File: config.mk
export PLATFORM = ihp-sg13g2
export DESIGN_NAME = lc3_execute_pipe
export DESIGN_NICKNAME = d
export VERILOG_FILES = /design/src/rtl/lc3_execute_pipe.sv
export SDC_FILE = /design/constraint.sdc
export NUM_CORES = 1
export LEC_CHECK = 0
export BUFFER_PORTS_ARGS = -buffer_cell sg13g2_buf_2
export CORE_ASPECT_RATIO = 1.1
export CORE_MARGIN = 20
export CORE_UTILIZATION = 59
export CTS_BUF_LIST = sg13g2_buf_8 sg13g2_buf_16
export CTS_CLUSTER_DIAMETER = 50
export DETAILED_ROUTE_END_ITERATION = 10
export HOLD_SLACK_MARGIN = 0.08
export PLACE_DENSITY = 0.95
export SETUP_SLACK_MARGIN = 0.5
export SLEW_MARGIN = 20
export SYNTH_ARGS = -nofsm -noshare
export SYNTH_HDL_FRONTEND = slang
export SYNTH_SLANG_ARGS = --single-unit
File: constraint.sdc
create_clock -name clock -period 7.55 [get_ports clock]
set_clock_uncertainty 0.1 [all_clocks]
set_input_delay 0.755 -clock clock [delete_from_list [all_inputs] [get_ports clock]]
set_output_delay 0.755 -clock clock [all_outputs]
set_load 0.005 [all_outputs]
File: src/rtl/lc3_execute_pipe.sv
// LC-3 execute stage: operand bypass, ALU, address adder and the
// execute/memory pipeline register with stall, flush and async reset.
module lc3_execute_pipe #(
    parameter int DATA_W  = 16,
    parameter int NUM_BYP = 2
) (
    input  logic                        clock,
    input  logic                        reset,
    input  logic                        enable_execute,
    input  logic                        flush,
    input  logic [5:0]                  E_control,
    input  logic [15:0]                 IR,
    input  logic [DATA_W-1:0]           npc_in,
    input  logic [DATA_W-1:0]           VSR1,
    input  logic [DATA_W-1:0]           VSR2,
    input  logic [$clog2(NUM_BYP+2)-1:0] byp_sel_1,
    input  logic [$clog2(NUM_BYP+2)-1:0] byp_sel_2,
    input  logic [NUM_BYP*DATA_W-1:0]   Mem_Bypass_Val,
    input  logic                        Mem_Control_in,
    input  logic [1:0]                  W_Control_in,
    output logic [DATA_W-1:0]           aluout,
    output logic [DATA_W-1:0]           pcout,
    output logic [DATA_W-1:0]           M_Data,
    output logic [15:0]                 IR_Exec,
    output logic [2:0]                  dr,
    output logic [2:0]                  nzp,
    output logic                        Mem_Control_out,
    output logic [1:0]                  W_Control_out,
    output logic                        ex_valid,
    output logic [2:0]                  sr1,
    output logic [2:0]                  sr2
);

    localparam int SEL_W = $clog2(NUM_BYP + 2);

    logic [1:0] alu_op;
    logic [1:0] pcsel1;
    logic       pcsel2;
    logic       op2sel;

    logic [DATA_W-1:0] op_a;
    logic [DATA_W-1:0] op_bv;
    logic [DATA_W-1:0] op_b;
    logic [DATA_W-1:0] alu_res;
    logic [DATA_W-1:0] offset;
    logic [DATA_W-1:0] base;
    logic [DATA_W-1:0] addr;
    logic [2:0]        nzp_res;

    logic [DATA_W-1:0] aluout_q, aluout_d;
    logic [DATA_W-1:0] pcout_q, pcout_d;
    logic [DATA_W-1:0] mdata_q, mdata_d;
    logic [15:0]       ir_q, ir_d;
    logic [2:0]        dr_q, dr_d;
    logic [2:0]        nzp_q, nzp_d;
    logic              mc_q, mc_d;
    logic [1:0]        wc_q, wc_d;
    logic              valid_q, valid_d;

    assign alu_op = E_control[5:4];
    assign pcsel1 = E_control[3:2];
    assign pcsel2 = E_control[1];
    assign op2sel = E_control[0];

    // Unmatched select codes (including out-of-range ones) fall back to the VSR.
    function automatic logic [DATA_W-1:0] pick(
        input logic [SEL_W-1:0]          sel,
        input logic [DATA_W-1:0]         vsr,
        input logic [DATA_W-1:0]         self_val,
        input logic [NUM_BYP*DATA_W-1:0] byp
    );
        logic [DATA_W-1:0] r;
        r = vsr;
        if (sel == SEL_W'(1)) r = self_val;
        for (int k = 0; k < NUM_BYP; k++) begin
            if (sel == SEL_W'(k + 2)) r = byp[k*DATA_W +: DATA_W];
        end
        return r;
    endfunction

    always_comb begin
        op_a  = pick(byp_sel_1, VSR1, aluout_q, Mem_Bypass_Val);
        op_bv = pick(byp_sel_2, VSR2, aluout_q, Mem_Bypass_Val);
        op_b  = op2sel ? op_bv : {{(DATA_W-5){IR[4]}}, IR[4:0]};
    end

    always_comb begin
        alu_res = op_a;
        unique case (alu_op)
            2'b00: alu_res = op_a + op_b;
            2'b01: alu_res = op_a & op_b;
            2'b10: alu_res = ~op_a;
            2'b11: alu_res = op_a;
        endcase
    end

    always_comb begin
        offset = '0;
        unique case (pcsel1)
            2'b00: offset = {{(DATA_W-11){IR[10]}}, IR[10:0]};
            2'b01: offset = {{(DATA_W-9){IR[8]}}, IR[8:0]};
            2'b10: offset = {{(DATA_W-6){IR[5]}}, IR[5:0]};
            2'b11: offset = '0;
        endcase
        base = pcsel2 ? npc_in : op_a;
        addr = offset + base;
    end

    always_comb begin
        if (alu_res[DATA_W-1]) nzp_res = 3'b100;
        else if (alu_res == '0) nzp_res = 3'b010;
        else nzp_res = 3'b001;
    end

    always_comb begin
        aluout_d = aluout_q;
        pcout_d  = pcout_q;
        mdata_d  = mdata_q;
        ir_d     = ir_q;
        dr_d     = dr_q;
        nzp_d    = nzp_q;
        mc_d     = mc_q;
        wc_d     = wc_q;
        valid_d  = valid_q;
        if (enable_execute) begin
            if (flush) begin
                // A killed slot keeps its data but must not commit downstream.
                mc_d    = 1'b0;
                wc_d    = 2'b00;
                valid_d = 1'b0;
            end else begin
                aluout_d = alu_res;
                pcout_d  = addr;
                mdata_d  = op_bv;
                ir_d     = IR;
                dr_d     = IR[11:9];
                nzp_d    = nzp_res;
                mc_d     = Mem_Control_in;
                wc_d     = W_Control_in;
                valid_d  = 1'b1;
            end
        end
    end

    always_ff @(posedge clock or posedge reset) begin
        if (reset) begin
            aluout_q <= '0;
            pcout_q  <= '0;
            mdata_q  <= '0;
            ir_q     <= '0;
            dr_q     <= '0;
            nzp_q    <= '0;
            mc_q     <= 1'b0;
            wc_q     <= '0;
            valid_q  <= 1'b0;
        end else begin
            aluout_q <= aluout_d;
            pcout_q  <= pcout_d;
            mdata_q  <= mdata_d;
            ir_q     <= ir_d;
            dr_q     <= dr_d;
            nzp_q    <= nzp_d;
            mc_q     <= mc_d;
            wc_q     <= wc_d;
            valid_q  <= valid_d;
        end
    end

    assign aluout          = aluout_q;
    assign pcout           = pcout_q;
    assign M_Data          = mdata_q;
    assign IR_Exec         = ir_q;
    assign dr              = dr_q;
    assign nzp             = nzp_q;
    assign Mem_Control_out = mc_q;
    assign W_Control_out   = wc_q;
    assign ex_valid        = valid_q;
    assign sr1             = IR[8:6];
    assign sr2             = IR[2:0];

endmodule

==> results of run 1 <==
==> cell families after synthesis <==
kind of cell | count (synthesis) | synth area share, %
buffers and inverters | 105 | 7.71
and+or+nand+nor | 264 | 20.6
DFF | 70 | 31.2
AOI/OAI and AO/OA | 177 | 16.5
xor gates and xnor gates | 33 | 4.36
muxes | 87 | 19.6
==> synthesized netlist by cell type, types with 14 or more instances <==
cell type  instances
nor2b_1           22
mux4_1            29
inv_1             32
buf_1             52
o21ai_1           75
mux2_1            58
nand2_1           88
a21oi_1           48
a21o_1            24
dfrbpq_1          70
nand3_1           18
a221oi_1          14
xnor2_1           22
and2_1            23
nor2_1            51
==> how the worst max path moves through the flow <==
stage	startpoint	endpoint
floorplan	byp_sel_2[1]	nzp[1]
global placement	byp_sel_1[1]	nzp[1]
detailed placement	byp_sel_2[1]	nzp[0]
CTS	byp_sel_2[1]	nzp[1]
global route	byp_sel_1[1]	nzp[1]
finish	byp_sel_2[1]	nzp[1]
==> through the flow <==
stage | utilization (%) | worst slack (ns)
after global routing | 73.3 | 3.72
final | 73.3 | 3.86
after floorplan | - | 4.59
after detailed placement | 68.8 | 3.67
after CTS | 73.3 | 3.94
after global placement | 68.8 | 3.79
==> registers in the layout, summed over array words and instances, names as in the netlist <==
name / cells
IR_Exec: 16
M_Data: 16
aluout: 16
pcout: 16
W_Control_out: 2
nzp: 2
Mem_Control_out: 1
ex_valid: 1
==> critical path, delay by kind of cell <==
kind,cells,cell delay (ns)
AO/OA/AOI/OAI,8,1.44
AND/OR/NAND/NOR,4,0.70
buffers and inverters,2,0.48
multiplexers,1,0.37
==> per-layer routing <==
metal / share of wire [%] / vias to the layer above
Metal4: 6.4 / 11
Metal1: - / 3068
Metal3: 42 / 323
Metal2: 51 / 2776
Metal5: 0.30 / -
==> layout make-up <==
| cell class | count | area, um^2 | share of cell area (%) |
|---|---|---|---|
| multi-input combinational | 561 | 6710 | 50.5 |
| sequential | 70 | 3430 | 25.8 |
| clock buffer | 17 | 749 | 5.64 |
| inverter | 33 | 181 | 1.37 |
| clock inverter | 10 | 54.4 | 0.410 |
| timing repair buffer | 249 | 2160 | 16.2 |
==> power by group through the flow <==
stage	combinational [uW]	sequential, uW	clock [uW]
after detailed placement	388	636	0
after global routing	431	639	480
after CTS	393	633	463
after floorplan	255	629	0
after global placement	376	632	0
final	395	632	458
==> summary.md, run 1 <==
| Metric | Value |
|---|---|
| Status | finished with violations |
| Failing checks | fanout limit |
| Depth of the CTS H-tree | 4 |
| Post-route ant nets | 0 |
| GPL Wtd Cong | 0.560 |
| Vias in the first global route | roughly 6,000 |
| Min-Delay Path Depth | 2 |
| Syn_area_per_cell | approximately 15 um^2 |
| DPL Wire Length | 22.8 mm |
| Final period utilization | 48.9% |
| Setup_tns | 0 ns |
| Post-synth top area cell | dfrbpq_1 |
| Final setup fails | 0 |
| CP peak stage delay | approximately 0.37 ns |
| Metal3 Usage GRT | 18.0% |
| Sw Share | between 20% and 30% |
| Max-fanout violation count | 1 |
| Cells after Synth | about 740 |
| Global router's overall resource usage | around an eighth |
| N_taps | 0 |
| Vias per cell | roughly 6.6 |
| CORE AREA | roughly 0.018 mm^2 |
| CTS Buf Count | 17 |
| Commonest non-fill, non-tap cells in the layout | buf_2 (192), nand2_1 (88), o21ai_1 (75), dfrbpq_1 (70), mux2_1 (58) |
| Num rows | 37 |
| Die X | 170 um |
| Clock slew at reported path FFs | ~0.030 ns |
| P_int | 1110 uW |
| Clock Tree Buf Depth | 2 |
| Pwr per Cell Area | approximately 110 mW/mm^2 |
| Mapped cell area | 0.0110 mm^2 |
| Synth cell types | 36 |
| Critical R2R Launch | aluout[1] |
| PostCTS Resize Cnt | 0 |
| Cell area after layout | between 0.01 and 0.015 mm^2 |
| Final WL | 27.9 mm |
| Final Hold Violating Endpoints | 0 |
| Syn_nets | between 800 and 900 |
| CTS tree | built |
| Cell Area, Placed | 0.0125 mm^2 |
| Yosys warning count | 1 |
| Grt Metal4 use | less than 1% |
| Worst-path maximum fanout | 8 |
| Leakage power | 0.409 uW |
| Root Buffer | buf_8 |
| Relative slew slack | roughly 83% |
| Metal3 routed WL | about 12 mm |
| Hold buffers post-CTS | 0 |
| Antenna violations before repair | 0 |
| Avg WL per Cell | approximately 30 um |
| Slew Limit Fails | 0 |
| Seq pwr share | a little over two fifths |
| Post-layout nets | 1,045 |
| Post-CTS Repair Setup Buffers | 0 |
| Busiest grt layer | Metal2 |
| Total Power | around 1500 uW |
| Worst hold slack | ~0.18 ns |
| Maximum VDD drop | 2.40 mV |
| Yosys reg bits | 70 |
| Worst-Margin Slew | ~0.44 ns |
| Ys flop type | dfrbpq_1 |
| Clock power share | between 30% and 40% |
| Largest net degree at the start of global routing | 17 |
| DRT iter0 DRCs | approximately 490 |
| Fillers | between 700 and 800 |
| PortBufs | approximately 190 |
| Min Tclk post-route | between 3 and 4 ns |
| Slowest-stage cell, CP | buf_1 |
| Crit-path cells | buf_2 -> buf_1 -> mux4_1 -> a21oi_1 -> o21ai_1 -> o21ai_1 -> a221oi_1 -> o21ai_1 -> a21o_1 -> a221oi_1 -> nor4_1 -> nand4_1 -> nor4_2 -> nand4_1 -> o21ai_1 |
| RR Endpoint | nzp[1] |
| Synthesis-to-layout area growth | 20.9% |
| Logic gate share of total power | a little over a quarter |
| Share of cells above drive strength 1 | ~23% |
| TritonCTS Sinks | 70 |
| Critical setup path kind | primary input to flip-flop |
| Drt first pass iters | 5 |
| Wire length on Metal2 | ~14 mm |
| Die area | roughly 0.031 mm^2 |
| Antenna fix cells | 0 |
| Worst skew pair latency | slightly below 0.3 ns |
| Crit path DAT | ~3.7 ns |
| Non-filler cells, final | between 900 and 1,000 |
| Top-Level Pins | 193 |
| Number of remaining DRC errors | 0 |
| Reg2Reg Setup Slack | 4.40 ns |
| Cells on worst reg2reg path | 13 |
| WP data required | between 7 and 8 ns |
| Metal4 WL | around 1.8 mm |
| Worst hold path type | flip-flop to flip-flop |
| GR Overflow Total | 0 |
| Crit-path most repeated cell | o21ai_1 |
| Hold path start | pcout[9] |
| RSZ-0062 raised after global routing | no |
| Chip height | 183 um |
| First-pass GRT wire length | around 42 mm |
| Initial Utilization | between 60% and 70% |
| Startpoint class of the critical path | primary input |
| Largest cells by area after synthesis | dfrbpq_1 (31%), mux4_1 (10%), mux2_1 (9.6%), o21ai_1 (6.2%), nand2_1 (5.8%) |
| Register area share after synthesis | a little under a third |
| Routed via count | between 6,000 and 7,000 |
| Commonest non-fill, non-tap cell in the layout | buf_2 |
| Metal2 Use GR | between 30% and 40% |
| Hold endpoint | pcout[9] |
| Psw | around 380 uW |
| Worst Setup End Kind | flip-flop |
| Max Cap Viol | 0 |
| Post-Place Cells | between 900 and 1,000 |
| Fmax | around 0.27 GHz |
| Synth top area share | 31.2% |
Power figures use the tool's default switching activity.
==> run 2, diff against run 1 <==
--- a/config.mk
+++ b/config.mk
@@ -8,7 +8,7 @@
 export BUFFER_PORTS_ARGS = -buffer_cell sg13g2_buf_2
 export CORE_ASPECT_RATIO = 1.1
 export CORE_MARGIN = 20
-export CORE_UTILIZATION = 59
+export CORE_UTILIZATION = 55
 export CTS_BUF_LIST = sg13g2_buf_8 sg13g2_buf_16
 export CTS_CLUSTER_DIAMETER = 50
 export DETAILED_ROUTE_END_ITERATION = 10
==> constraint.sdc (replaced) <==
create_clock -name clock -period 3.62 [get_ports clock]
set_clock_uncertainty 0.1 [all_clocks]
set_input_delay 0.362 -clock clock [delete_from_list [all_inputs] [get_ports clock]]
set_output_delay 0.362 -clock clock [all_outputs]
set_load 0.005 [all_outputs]
==> summary.md, run 2 (same netlist as run 1, synthesis figures left out) <==
| Metric | Value |
|---|---|
| Status | finished with violations |
| Failing checks | fanout limit |
| Metal3 Usage GRT | 17.3% |
| Chip height | about 190 um |
| Maximum VDD drop | 3.11 mV |
| Num rows | 38 |
| TritonCTS Sinks | 70 |
| Depth of the CTS H-tree | 4 |
| Critical setup path kind | primary input to flip-flop |
| Post-route ant nets | 0 |
| Metal2 Use GR | between 20% and 30% |
| Startpoint class of the critical path | primary input |
| Fmax | 0.336 GHz |
| Cell area after layout | about 0.013 mm^2 |
| Number of remaining DRC errors | 0 |
| Util after Layout | between 60% and 70% |
| Commonest non-fill, non-tap cells in the layout | buf_2 (195), nand2_1 (88), o21ai_1 (75), dfrbpq_1 (70), buf_1 (65) |
| Clock slew at reported path FFs | around 0.03 ns |
| Routed via count | 6,349 |
| CORE AREA | a little under 0.02 mm^2 |
| Worst-path maximum fanout | 8 |
| Worst hold path type | primary input to flip-flop |
| Initial Utilization | a little under three fifths |
| GPL Wtd Cong | approximately 0.57 |
| Crit-path cells | buf_2 -> mux2_1 -> a221oi_1 -> a221oi_1 -> o21ai_1 -> buf_1 -> and2_1 -> a22oi_1 -> a221oi_1 -> a221oi_1 -> nor4_1 -> nand4_1 -> nor4_2 -> nand4_1 -> o21ai_1 |
| Global router's overall resource usage | between 10% and 20% |
| Commonest non-fill, non-tap cell in the layout | buf_2 |
| Share of cells above drive strength 1 | 23.2% |
| Grt Metal4 use | less than 1% |
| DPL Wire Length | 22.9 mm |
| Final setup fails | 0 |
| Die X | around 170 um |
| Dpl ws | ~0.20 ns |
| RSZ-0062 raised after global routing | no |
| CTS Buf Count | 17 |
| DRT iter0 DRCs | roughly 520 |
| Worst skew pair latency | ~0.3 ns |
| Hold buffers post-CTS | 0 |
| Setup_tns | 0 ns |
| Leakage power | 0.476 uW |
| Drt first pass iters | 5 |
| Slew Limit Fails | 0 |
| Crit path DAT | 3.03 ns |
| Vias in the first global route | around 6,000 |
| Top-Level Pins | 193 |
| Clock Tree Buf Depth | 2 |
| Max Cap Viol | 0 |
| Final period utilization | between 80% and 90% |
| Final WL | ~29 mm |
| Avg WL per Cell | between 30 and 40 um |
| CP peak stage delay | ~0.33 ns |
| Antenna fix cells | 0 |
| Worst Setup End Kind | flip-flop |
| Relative slew slack | about 86% |
| Worst-Margin Slew | between 0.3 and 0.4 ns |
| Die area | 0.0329 mm^2 |
| CTS tree | built |
| Final Worst Setup Slack | 0.645 ns |
| GR Overflow Total | 0 |
| Crit-path most repeated cell | a221oi_1 |
| Largest net degree at the start of global routing | 17 |
| N_taps | 0 |
| WP data required | 3.68 ns |
| Antenna violations before repair | 0 |
| Fillers | about 890 |
| Min Tclk post-route | around 3.0 ns |
| Post-layout nets | between 1,000 and 1,500 |
| Max-fanout violation count | 1 |
| Cell Area, Placed | between 0.01 and 0.015 mm^2 |
| Vias per cell | around 6.7 |
| First-pass GRT wire length | around 42 mm |
| Pwr per Cell Area | around 230 mW/mm^2 |
| PortBufs | 192 |
| Synthesis-to-layout area growth | 21.8% |
| Final Hold Violating Endpoints | 0 |
| Root Buffer | buf_8 |
| Busiest grt layer | Metal2 |
| Slowest-stage cell, CP | a221oi_1 |
==> run 2: cell count changes in the layout (fill, tap and decap cells not counted) <==
cell,before,now
buf_1,57,65
buf_2,192,195
buf_4,0,1
==> run 2: worst paths after layout <==
check | startpoint | endpoint | slack, ns | cells past startpoint
setup / recovery | byp_sel_2[1] | nzp[1] | 0.64 | 15
hold reg to reg | pcout[10] | pcout[10] | 0.18 | 2
setup reg to reg | aluout[1] | nzp[1] | 0.75 | 14
max in group asynchronous | reset | aluout[2] | 2.37 | 5
min in group asynchronous | reset | pcout[15] | 0.27 | 2
hold / removal | Mem_Control_in | Mem_Control_out | 0.15 | 3
==> run 2: timing repair <==
| item | 4_1_cts | 5_1_grt |
|---|---|---|
| pin swaps | 1 | 3 |
| setup buffers | 3 | 8 |
| gates resized for setup | 0 | 3 |
| setup endpoints to repair | 1 | 2 |
==> run 2: layer usage <==
layer / routed length (um) / vias up
Metal1: - / 3088
Metal2: 14200 / 2909
Metal3: 12100 / 337
Metal4: 2170 / 15
Metal5: 150 / -
==> run 2: area by class of cell <==
class	count	area, um^2	share of cell area [%]
clock buffer	17	749	5.60
multi-input combinational	561	6710	50.2
timing repair buffer	261	2260	16.9
clock inverter	10	54.4	0.407
inverter	33	181	1.36
sequential	70	3430	25.6
==> run 2: worst max-delay path: cells and delay by family <==
family	cells	cell delay [ns]
buf+inv	2	0.29
compound gates	7	1.34
simple gates	5	0.83
mux	1	0.22
==> run 2: per-stage QoR <==
step                total power [uW]  hold slack (ns)  cells
floorplan                       1840            0.170    736
detailed placement              2130            0.176    914
finish                          3120            0.147    952
CTS                             3110            0.138    944
global placement                2100            0.171    914
global route                    3250            0.118    952
==> run 2: report_power, final <==
| part | switching, uW | internal (uW) |
|---|---|---|
| clock network | 292 | 669 |
| registers | 72.1 | 1250 |
| logic | 439 | 402 |
| total | 803 | 2320 |
==> run 3, diff against run 2 <==
--- a/config.mk
+++ b/config.mk
@@ -5,10 +5,11 @@
 export SDC_FILE = /design/constraint.sdc
 export NUM_CORES = 1
 export LEC_CHECK = 0
+export ABC_AREA = 1
 export BUFFER_PORTS_ARGS = -buffer_cell sg13g2_buf_2
 export CORE_ASPECT_RATIO = 1.1
 export CORE_MARGIN = 20
-export CORE_UTILIZATION = 55
+export CORE_UTILIZATION = 54
 export CTS_BUF_LIST = sg13g2_buf_8 sg13g2_buf_16
 export CTS_CLUSTER_DIAMETER = 50
 export DETAILED_ROUTE_END_ITERATION = 10
==> constraint.sdc (replaced) <==
create_clock -name clock -period 3 [get_ports clock]
set_clock_uncertainty 0.1 [all_clocks]
set_input_delay 0.3 -clock clock [delete_from_list [all_inputs] [get_ports clock]]
set_output_delay 0.3 -clock clock [all_outputs]
set_load 0.005 [all_outputs]
==> summary.md, run 3 <==
| Metric | Value |
|---|---|
| Largest net degree at the start of global routing | 17 |
| Top-Level Pins | around 190 |
| Crit path DAT | between 2 and 3 ns |
| Worst hold path type | primary input to flip-flop |
| Share of cells above drive strength 1 | 24.9% |
| RSZ-0062 raised after global routing | yes |
| Startpoint class of the critical path | primary input |
| Post-synth top area cell | dfrbpq_1 |
| P_int | 2690 uW |
| Worst skew pair latency | ~0.30 ns |
| Syn_nets | 969 |
| Drt first pass iters | 5 |
| Grt Metal4 use | less than 1% |
| WP data required | about 3.1 ns |
| Leakage power | about 0.4 uW |
| Reg2Reg Setup Slack | 0.40 ns |
| Status | finished with violations |
| CTS Buf Count | 17 |
| Die area | 0.0318 mm^2 |
| Number of remaining DRC errors | 0 |
| GPL Wtd Cong | between 0.5 and 0.6 |
| Clock power share | 31.5% |
| Synthesis-to-layout area growth | 31.8% |
| Logic gate share of total power | a little over a quarter |
| Sw Share | approximately a quarter |
| Fillers | around 810 |
| Cells on worst reg2reg path | 28 |
| Post-route ant nets | 0 |
| Critical R2R Launch | aluout[1] |
| Maximum VDD drop | ~2.9 mV |
| Vias in the first global route | 6,518 |
| Final setup fails | 0 |
| Synth top area share | 33.2% |
| Clock Tree Buf Depth | 2 |
| Yosys warning count | 1 |
| CTS tree | built |
| Post-layout nets | about 1,200 |
| Final Hold Violating Endpoints | 0 |
| Seq pwr share | a little over two fifths |
| Ys flop type | dfrbpq_1 |
| First-pass GRT wire length | about 44 mm |
| Area of the multi-input gates | roughly 0.006 mm^2 |
| Slowest-stage cell, CP | xnor2_1 |
| Min Tclk post-route | around 2.7 ns |
| Final WL | between 30 and 40 mm |
| Crit-path most repeated cell | buf_1 |
| Yosys reg bits | 70 |
| Max Cap Viol | 0 |
| Mapped cell area | a little over 0.01 mm^2 |
| Relative slew slack | 81.9% |
| Cell family with the largest share of critical-path delay | buffers and inverters |
| CORE AREA | about 0.018 mm^2 |
| CP peak stage delay | ~0.15 ns |
| RR Endpoint | aluout[4] |
| Max-fanout violation count | 1 |
| PortBufs | 192 |
| Metal3 Usage GRT | between 10% and 20% |
| Worst Setup End Kind | flip-flop |
| Vias per cell | around 6.3 |
| Setup_tns | 0 ns |
| DPL Wire Length | 24.1 mm |
| Critical setup path kind | primary input to flip-flop |
| Chip height | around 190 um |
| N_taps | 0 |
| Die X | approximately 170 um |
| Worst path depth | 30 |
| Final period utilization | 88.6% |
| Clock slew at reported path FFs | ~0.03 ns |
| Non-filler cells, final | between 1,000 and 1,500 |
| Register area share after synthesis | 33.2% |
| Slew Limit Fails | 0 |
| Antenna violations before repair | 0 |
| Commonest cells post-synth | nand2_1 (187), inv_1 (101), o21ai_1 (87) |
| Global router's overall resource usage | around an eighth |
| Root Buffer | buf_8 |
| Initial Utilization | a little under three fifths |
| Avg WL per Cell | around 28 um |
| Fmax | about 0.38 GHz |
| Hold endpoint | IR_Exec[14] |
| TritonCTS Sinks | 70 |
| Most common cell in the synthesized netlist | nand2_1 |
| Min-Delay Path Depth | 2 |
| Routed via count | about 7,200 |
| DRT iter0 DRCs | ~730 |
| Post-Place Cells | around 1,100 |
| Num rows | 37 |
| Bufs and invs on worst path | 16 |
| Worst-path maximum fanout | 6 |
| Busiest grt layer | Metal2 |
| Antenna fix cells | 0 |
| Synth cell types | 30 |
| Commonest non-fill, non-tap cells in the layout | buf_2 (194), nand2_1 (171), inv_1 (108), buf_1 (91), o21ai_1 (87) |
| Metal2 Use GR | a little under a third |
| Largest cells by area after synthesis | dfrbpq_1 (33%), nand2_1 (13%), o21ai_1 (7.6%), nor2_1 (5.3%), inv_1 (5.3%) |
| GR Overflow Total | 0 |
| Failing checks | fanout limit |
| Commonest non-fill, non-tap cell in the layout | buf_2 |
| Psw | 951 uW |
| Storage cell area | between 0.003 and 0.004 mm^2 |
| Worst-Margin Slew | ~0.45 ns |
| Hold path start | IR[14] |
| Syn_area_per_cell | between 10 and 15 um^2 |
| Depth of the CTS H-tree | 4 |
| Pwr per Cell Area | 267 mW/mm^2 |
| Cells after Synth | 856 |
[run 3: changes by cell type after synthesis, moves of 15 or more]
cell / before / now
mux2_1: 58 / 22
nand2_1: 88 / 187
and2_1: 23 / 3
buf_1: 52 / 37
nand3_1: 18 / 50
inv_1: 32 / 101
nand2b_1: 7 / 22
nand2_2: 0 / 16
nor2_1: 51 / 76
mux4_1: 29 / 0
[run 3: layout make-up]
class / instances / share of cell area, %
timing repair buffer: 301 / 20.4
multi-input combinational: 630 / 43.9
clock inverter: 10 / 0.400
clock buffer: 17 / 5.50
sequential: 70 / 25.2
inverter: 109 / 4.58
[run 3: power groups by stage]
stage / Combinational (uW) / Sequential, uW / Clock (uW)
after detailed placement: 843 / 1540 / 0
after floorplan: 508 / 1530 / 0
after CTS: 860 / 1530 / 1160
final: 962 / 1530 / 1150
after global routing: 1050 / 1550 / 1200
after global placement: 817 / 1530 / 0
[run 3: routing by layer]
| metal | share of wire [%] | wire [um] | vias up |
|---|---|---|---|
| Metal5 | 0.11 | 36 | - |
| Metal4 | 11 | 3700 | 8 |
| Metal3 | 42 | 13600 | 607 |
| Metal1 | - | - | 3388 |
| Metal2 | 46 | 15000 | 3202 |
[run 3: worst max-delay path by stage]
stage / slack, ns / from / endpoint
6_report: 0.34 / byp_sel_2[0] / aluout[4]
5_1_grt: 0.22 / byp_sel_2[0] / aluout[4]
2_1_floorplan: 0.66 / byp_sel_1[1] / nzp[0]
3_3_place_gp: 0.30 / byp_sel_2[1] / nzp[1]
4_1_cts: 0.49 / byp_sel_2[1] / nzp[1]
3_5_place_dp: 0.16 / byp_sel_2[1] / nzp[1]
[run 3: repair_timing]
item                                   4_1_cts  5_1_grt
resized for setup                            1       54
setup endpoints to repair                    4       10
hold buffers                                 7        1
pin swaps                                    4       27
endpoints found under the hold margin        6        1
setup buffers                                2       44
[run 3: logic make-up (layout without fill, tap and decap cells)]
logic type,after synthesis,count (layout),share of synthesized area (%)
AO/OA/AOI/OAI,191,191,18.6
XOR/XNOR,35,35,4.91
buffers and inverters,156,437,10.0
flip-flops,70,70,33.2
multiplexers,22,22,3.86
AND/OR/NAND/NOR,382,382,29.4
[run 3: stage by stage]
step	total power [uW]	utilization [%]	hold slack (ns)	setup slack (ns)	area [um^2]
after floorplan	2040	-	0.177	0.659	10300
after global placement	2350	65.5	0.184	0.295	12100
after detailed placement	2380	65.5	0.190	0.156	12100
after CTS	3550	70.7	0.0873	0.487	13000
after global routing	3800	74.1	0.0820	0.220	13600
final	3640	74.1	0.104	0.341	13600
[run 3: worst register-to-register path: cells and delay by family, from the launching register on]
family	cells	stage delay, ns
AOI/OAI and AO/OA	3	0.25
and+or+nand+nor	10	0.80
buffers and inverters	14	1.03
DFF	1	0.21
xor gates and xnor gates	1	0.08
